<file path="src/rtl/matrix_uart_host.sv">
// matrix_uart_host
// Host-side initiator for the UART matrix-multiply link. Sends a job frame
// (size byte N, then A and B row-major, N*N bytes each) one byte at a time
// through a UART transmitter. It then collects 2*N*N result bytes, high byte
// first, and rebuilds the 16-bit row-major result matrix for local readback.
// Ports:
//   clk, rst                 clock and synchronous active-high reset
//   start, size              launch a job of N = size (pulse)
//   mat_wr_*                 operand load port (ignored while busy)
//   res_rd_addr/res_rd_data  result readback, 1-cycle registered latency
//   tx_byte, tx_start, tx_busy   byte transmitter handshake
//   rx_byte, rx_done         byte receiver (rising edge of rx_done = new byte)
//   busy, done, err, err_code    job status (err_code: 1 bad size, 2 rx timeout)
module matrix_uart_host #(
    parameter int MAX_SIZE   = 10,
    parameter int TX_GAP     = 12500,
    parameter int RX_TIMEOUT = 2000000,
    parameter int AW         = $clog2(MAX_SIZE * MAX_SIZE)
) (
    input  logic          clk,
    input  logic          rst,
    input  logic          start,
    input  logic [7:0]    size,
    input  logic          mat_wr_en,
    input  logic          mat_wr_sel,
    input  logic [AW-1:0] mat_wr_addr,
    input  logic [7:0]    mat_wr_data,
    input  logic [AW-1:0] res_rd_addr,
    output logic [15:0]   res_rd_data,
    output logic [7:0]    tx_byte,
    output logic          tx_start,
    input  logic          tx_busy,
    input  logic [7:0]    rx_byte,
    input  logic          rx_done,
    output logic          busy,
    output logic          done,
    output logic          err,
    output logic [1:0]    err_code
);
    localparam int DEPTH = MAX_SIZE * MAX_SIZE;
    localparam int CW    = AW + 1;
    localparam int GW    = $clog2(TX_GAP + 1);
    localparam int TW    = $clog2(RX_TIMEOUT + 1);
    localparam logic [7:0] MAX_N = 8'(MAX_SIZE);

    typedef enum logic [2:0] {
        S_IDLE, S_TX_REQ, S_TX_WAIT, S_TX_GAP, S_RECV_HI, S_RECV_LO
    } state_t;

    state_t         state_r, state_s;
    logic [7:0]     mem_a [DEPTH];
    logic [7:0]     mem_b [DEPTH];
    logic [15:0]    res_mem [DEPTH];
    logic [7:0]     nn_r, nn_s;
    logic [CW-1:0]  byte_cnt_r, byte_cnt_s, word_idx_r, word_idx_s, nxt_idx_s;
    logic [GW-1:0]  gap_cnt_r, gap_cnt_s;
    logic [TW-1:0]  tmo_cnt_r, tmo_cnt_s;
    logic [7:0]     hi_r, hi_s, tx_byte_s, nxt_data_s;
    logic           tx_start_s, busy_s, done_s, err_s, res_we_s;
    logic [1:0]     err_code_s;
    logic           busy_meta_r, busy_sync_r, rx_done_q_r, rx_edge_s;
    logic           last_byte_s, last_word_s, tmo_hit_s;

    // tx_busy comes from the slow UART domain: two-flop synchroniser; rx_done edge detector
    always_ff @(posedge clk) begin
        if (rst) begin
            busy_meta_r <= 1'b0;
            busy_sync_r <= 1'b0;
            rx_done_q_r <= 1'b0;
        end else begin
            busy_meta_r <= tx_busy;
            busy_sync_r <= busy_meta_r;
            rx_done_q_r <= rx_done;
        end
    end

    assign rx_edge_s   = rx_done & ~rx_done_q_r;
    assign last_byte_s = (byte_cnt_r == CW'({nn_r, 1'b0}));
    assign last_word_s = (word_idx_r == (CW'(nn_r) - CW'(1)));
    assign tmo_hit_s   = (tmo_cnt_r == TW'(RX_TIMEOUT - 1));

    // Frame byte that follows byte_cnt_r: index 0 is the size byte, 1..NN is A, then B
    always_comb begin
        nxt_idx_s = byte_cnt_r + CW'(1);
        if (nxt_idx_s <= CW'(nn_r)) begin
            nxt_data_s = mem_a[AW'(nxt_idx_s - CW'(1))];
        end else begin
            nxt_data_s = mem_b[AW'(nxt_idx_s - CW'(1) - CW'(nn_r))];
        end
    end

    // Next-state and next-output logic of the job sequencer
    always_comb begin
        state_s    = state_r;
        nn_s       = nn_r;
        byte_cnt_s = byte_cnt_r;
        word_idx_s = word_idx_r;
        gap_cnt_s  = gap_cnt_r;
        tmo_cnt_s  = tmo_cnt_r;
        hi_s       = hi_r;
        tx_byte_s  = tx_byte;
        tx_start_s = tx_start;
        busy_s     = busy;
        done_s     = 1'b0;
        err_s      = err;
        err_code_s = err_code;
        res_we_s   = 1'b0;
        case (state_r)
            S_IDLE: begin
                if (start) begin
                    if ((size < 8'd2) || (size > MAX_N)) begin
                        err_s      = 1'b1;
                        err_code_s = 2'd1;
                    end else begin
                        nn_s       = 8'(size * size);
                        byte_cnt_s = {CW{1'b0}};
                        word_idx_s = {CW{1'b0}};
                        tx_byte_s  = size;
                        tx_start_s = 1'b1;
                        busy_s     = 1'b1;
                        err_s      = 1'b0;
                        err_code_s = 2'd0;
                        state_s    = S_TX_REQ;
                    end
                end else begin
                    state_s = S_IDLE;
                end
            end
            S_TX_REQ: begin
                // keep requesting until the transmitter has taken the byte
                if (busy_sync_r) begin
                    tx_start_s = 1'b0;
                    state_s    = S_TX_WAIT;
                end else begin
                    tx_start_s = 1'b1;
                end
            end
            S_TX_WAIT: begin
                if (!busy_sync_r) begin
                    gap_cnt_s = {GW{1'b0}};
                    state_s   = S_TX_GAP;
                end else begin
                    state_s = S_TX_WAIT;
                end
            end
            S_TX_GAP: begin
                if (gap_cnt_r == GW'(TX_GAP - 1)) begin
                    if (last_byte_s) begin
                        tmo_cnt_s = {TW{1'b0}};
                        state_s   = S_RECV_HI;
                    end else begin
                        byte_cnt_s = nxt_idx_s;
                        tx_byte_s  = nxt_data_s;
                        tx_start_s = 1'b1;
                        state_s    = S_TX_REQ;
                    end
                end else begin
                    gap_cnt_s = gap_cnt_r + GW'(1);
                end
            end
            S_RECV_HI, S_RECV_LO: begin
                if (rx_edge_s) begin
                    tmo_cnt_s = {TW{1'b0}};
                    if (state_r == S_RECV_HI) begin
                        hi_s    = rx_byte;
                        state_s = S_RECV_LO;
                    end else begin
                        res_we_s   = 1'b1;
                        word_idx_s = word_idx_r + CW'(1);
                        if (last_word_s) begin
                            done_s  = 1'b1;
                            busy_s  = 1'b0;
                            state_s = S_IDLE;
                        end else begin
                            state_s = S_RECV_HI;
                        end
                    end
                end else if (tmo_hit_s) begin
                    // abort passes through the error condition straight back to idle
                    err_s      = 1'b1;
                    err_code_s = 2'd2;
                    busy_s     = 1'b0;
                    state_s    = S_IDLE;
                end else begin
                    tmo_cnt_s = tmo_cnt_r + TW'(1);
                end
            end
            default: begin
                state_s = S_IDLE;
            end
        endcase
    end

    // Sequencer state, counters and registered status outputs
    always_ff @(posedge clk) begin
        if (rst) begin
            state_r    <= S_IDLE;
            nn_r       <= 8'd0;
            byte_cnt_r <= {CW{1'b0}};
            word_idx_r <= {CW{1'b0}};
            gap_cnt_r  <= {GW{1'b0}};
            tmo_cnt_r  <= {TW{1'b0}};
            hi_r       <= 8'd0;
            tx_byte    <= 8'd0;
            tx_start   <= 1'b0;
            busy       <= 1'b0;
            done       <= 1'b0;
            err        <= 1'b0;
            err_code   <= 2'd0;
        end else begin
            state_r    <= state_s;
            nn_r       <= nn_s;
            byte_cnt_r <= byte_cnt_s;
            word_idx_r <= word_idx_s;
            gap_cnt_r  <= gap_cnt_s;
            tmo_cnt_r  <= tmo_cnt_s;
            hi_r       <= hi_s;
            tx_byte    <= tx_byte_s;
            tx_start   <= tx_start_s;
            busy       <= busy_s;
            done       <= done_s;
            err        <= err_s;
            err_code   <= err_code_s;
        end
    end

    // Operand and result storage (contents deliberately not reset)
    always_ff @(posedge clk) begin
        if (mat_wr_en && !busy && (int'(mat_wr_addr) < DEPTH)) begin
            if (mat_wr_sel) begin
                mem_b[mat_wr_addr] <= mat_wr_data;
            end else begin
                mem_a[mat_wr_addr] <= mat_wr_data;
            end
        end
        if (res_we_s && !rst) begin
            res_mem[word_idx_r[AW-1:0]] <= {hi_r, rx_byte};
        end
    end

    // Registered result readback; out-of-range addresses read as zero
    always_ff @(posedge clk) begin
        if (rst) begin
            res_rd_data <= 16'd0;
        end else if (int'(res_rd_addr) < DEPTH) begin
            res_rd_data <= res_mem[res_rd_addr];
        end else begin
            res_rd_data <= 16'd0;
        end
    end
endmodule

</file>
<file path="config.mk">
export PLATFORM = ihp-sg13g2
export DESIGN_NAME = matrix_uart_host
export DESIGN_NICKNAME = d
export VERILOG_FILES = /design/src/rtl/matrix_uart_host.sv
export SDC_FILE = /design/constraint.sdc
export NUM_CORES = 2
export LEC_CHECK = 0
export BUFFER_PORTS_ARGS = -buffer_cell sg13g2_buf_2
export CAP_MARGIN = 25
export CORE_UTILIZATION = 44
export DETAILED_ROUTE_END_ITERATION = 8
export PLACE_DENSITY = 0.59
export SYNTH_ARGS = -nofsm -noshare
export SYNTH_HDL_FRONTEND = slang
export SYNTH_SLANG_ARGS = --single-unit
</file>
<file path="constraint.sdc">
create_clock -name clk -period 2.8 [get_ports clk]
set_input_delay 0.56 -clock clk [delete_from_list [all_inputs] [get_ports clk]]
set_output_delay 0.56 -clock clk [all_outputs]
set_load 0.01 [all_outputs]
</file>
==> impl_metrics.tcl <==
set metrics [dict create \
    fanout_violations 5 \
    dr_wl_metal3_um 270000 \
    violations "max-fanout violations" \
    timing.final.max_slew_violations 0 \
    drcViolationCount 0 \
    dieArea_mm2 0.706 \
    start_util_pct 44.3 \
    grt.total_usage_pct 10.7 \
    critPathSlowestCell "o21ai_1" \
    synth-compound-area-share_pct 1.73 \
    synth_comb_area_leader "multiplexers" \
    path_clk_slew_ps 30 \
    cp_data_arrival_time_ps 3040 \
    nWellTaps 0 \
    fin_area_mm2 0.335 \
    endpoint_kind "register" \
    cp_common_cell "nand4_1" \
    place.gp.congestion 0.472 \
    drive_gt1_share_pct 8.20 \
    holdWs_ps 255 \
    holdBufCountCts 0 \
    multi_input_area_mm2 0.109 \
    cts-root-buf "buf_16" \
    start_kind "register" \
    wl_metal4_um 12400 \
    postSynthAreaPerCell_um2 27.0 \
    slew-limit-headroom_pct 72.4 \
    critPathMaxStageDelay_ps 340 \
    synth_seq_area_share_pct 56.7 \
    ant_nets 0 \
    synth_xor_area_share_pct 0.280 \
    nNetsFinal 15000 \
    ys_warn_count 1 \
    dp_hpwl_um 465000 \
    htreeDepth 6 \
    die_h_um 840 \
    synth_cell_types 40 \
    path_cells "nand2b_1 -> nand2_1 -> xnor2_1 -> buf_8 -> buf_1 -> mux2_1 -> nand3_1 -> nand4_1 -> o21ai_1 -> nand4_1 -> and3_1" \
    clk_latency_ps 520 \
    postSynthCellCount 10600 \
    setup_violations 0 \
    switching_share_pct 15.2 \
    ir_drop_uv 10900 \
    die_width_um 840 \
    period_needed_ps 2630 \
    outcome "complete, but fails checks" \
    cts_setup_buffers 0 \
    final_util_pct 52.0 \
    seqPwrFrac_pct 59.3 \
    internal_power_uw 93700 \
    cts_tree "done" \
    wirelength_um 607000 \
    crit_required_ps 3200 \
    synth.area.mux_share_pct 32.6 \
    vias_per_cell 6.13 \
    rsz0062_at_grt "no" \
    numCtsBuffers 482 \
    vias 91800 \
    n_fill_cell 33000 \
    grt_max_degree 17 \
    grt_pass1_vias 101000 \
    total_power_uw 110000 \
    crit_path_max_fanout 8 \
    p_switching_uw 16800 \
    pin_count 75 \
    ys_ff_latch 3302 \
    placementRows 212 \
    wl_per_cell_um 40.5 \
    grt_antenna_before_repair 12 \
    coreArea_mm2 0.645 \
    cts_resized 0 \
    comb_power_share_pct 3.4 \
    register_area_mm2 0.162 \
    p_leak_uw 21.7 \
    max_freq_ghz 0.380 \
    synth_simple_gate_area_share_pct 3.52 \
    placed_cells 14400 \
    placed_area_mm2 0.312 \
    hold_viol_final 0 \
    fin_cells 15000 \
    worst_pin_slew_ps 691 \
    p_per_area_mw_per_mm2 330 \
    metal2_length_um 324000 \
    p_clk_share_pct 37.3 \
    finalCritPeriodShare_pct 94.1 \
    portBuffers 74 \
    syn_to_final_growth_pct 17.4 \
    grt_overflow 0 \
    synthFlopType "dfrbpq_1" \
    finClkSkew_ps 20.7 \
    setup.worst_path.class "reg -> reg" \
    drt_iter0_markers 4517 \
    cts_buffer_depth 4 \
    cap_violations 0 \
    clock_sinks 3302 \
    synth_area_mm2 0.285 \
    drt_pass1_iterations 5 \
    grt_pass1_wl_um 869000 \
    hp-class "reg -> reg" \
]
==> cell usage after synthesis (71+ instances only) <==
library cell	count	area, um2
mux2_1	3309	60000
dfrbpq_1	3302	162000
mux4_1	863	32900
buf_1	545	3960
buf_2	348	3160
nand2_1	339	2460
buf_4	265	3850
nor2_1	231	1680
o21ai_1	202	1830
a21oi_1	178	1610
nand2b_1	161	1460
buf_8	134	3160
nor2b_1	116	1050
inv_1	75	408
nand3_1	71	644
==> per-layer routing <==
metal	GRT usage [%]	part of all wire [%]	up-vias
Metal5	0.0133	0.046	-
Metal4	0.285	2.0	20
Metal3	17.4	44	1119
Metal2	25.7	53	43400
Metal1	-	-	47300
==> state kept, by name, indices dropped and copies added (netlist names), 2 cells and up <==
signal,count
byte_cnt_r,8
err_code,2
gap_cnt_r,14
hi_r,8
mem_a,800
mem_b,800
nn_r,7
res_mem,1600
res_rd_data,16
state_r,3
tmo_cnt_r,21
tx_byte,8
word_idx_r,8
==> cell families after synthesis <==
kind of cell           count (synthesis)
other                                  1
buffers and inverters               1379
XOR/XNOR                              55
multiplexers                        4172
AO/OA/AOI/OAI                        499
AND/OR/NAND/NOR                     1170
flip-flops                          3302
==> power by group through the flow <==
| stage | Sequential, uW | Combinational [uW] | Clock [uW] |
|---|---|---|---|
| after floorplan | 65900 | 2720 | 0 |
| after global placement | 66000 | 3620 | 0 |
| after detailed placement | 66100 | 3670 | 0 |
| after CTS | 65500 | 3690 | 41400 |
| after global routing | 65600 | 4080 | 43000 |
| final | 65500 | 3760 | 41200 |
==> worst max-delay path, delay by kind of cell, from the launching register on <==
| kind | cells | cell delay (ps) |
|---|---|---|
| multiplexers | 1 | 260 |
| buffers and inverters | 2 | 370 |
| flip-flops | 1 | 310 |
| XOR/XNOR | 1 | 140 |
| AO/OA/AOI/OAI | 1 | 340 |
| AND/OR/NAND/NOR | 6 | 1110 |
==> final cells by class <==
class                      count  area share (%)
inverter                      77           0.127
antenna                        4         0.00650
clock buffer                 517            7.00
multi-input combinational   5896            32.4
timing repair buffer        1863            5.04
tie                         3302            7.15
sequential                  3302            48.3
clock inverter                 2         0.00325
==> metrics by stage <==
step / worst slack (ps) / setup TNS, ps
floorplan: 760 / 0
global placement: -116 / -6250
detailed placement: -107 / -6730
CTS: 135 / 0
global route: 26.3 / 0
finish: 166 / 0
==> final timing paths <==
check | startpoint | end | slack, ps | cells after the start
setup reg to reg | byte_cnt_r[2]$_SDFFE_PP0P_ | tx_byte[4]$_SDFFE_PP0P_ | 170 | 11
hold reg to reg | busy_meta_r$_SDFF_PP0_ | busy_sync_r$_SDFF_PP0_ | 260 | 1
setup / recovery | byte_cnt_r[2]$_SDFFE_PP0P_ | tx_byte[4]$_SDFFE_PP0P_ | 170 | 11
hold / removal | busy_meta_r$_SDFF_PP0_ | busy_sync_r$_SDFF_PP0_ | 260 | 1
==> placed cells by master (no fill, tap or decap), types with 102 or more instances in the layout <==
master       n
mux2_1    3309
dfrbpq_1  3302
tiehi     3302
buf_1     1219
mux4_1     863
buf_16     526
buf_2      442
nand2_1    339
nor2_1     231
o21ai_1    202
a21oi_1    178
nand2b_1   161
nor2b_1    116
buf_4      102
(Power assumes the default switching activity.)
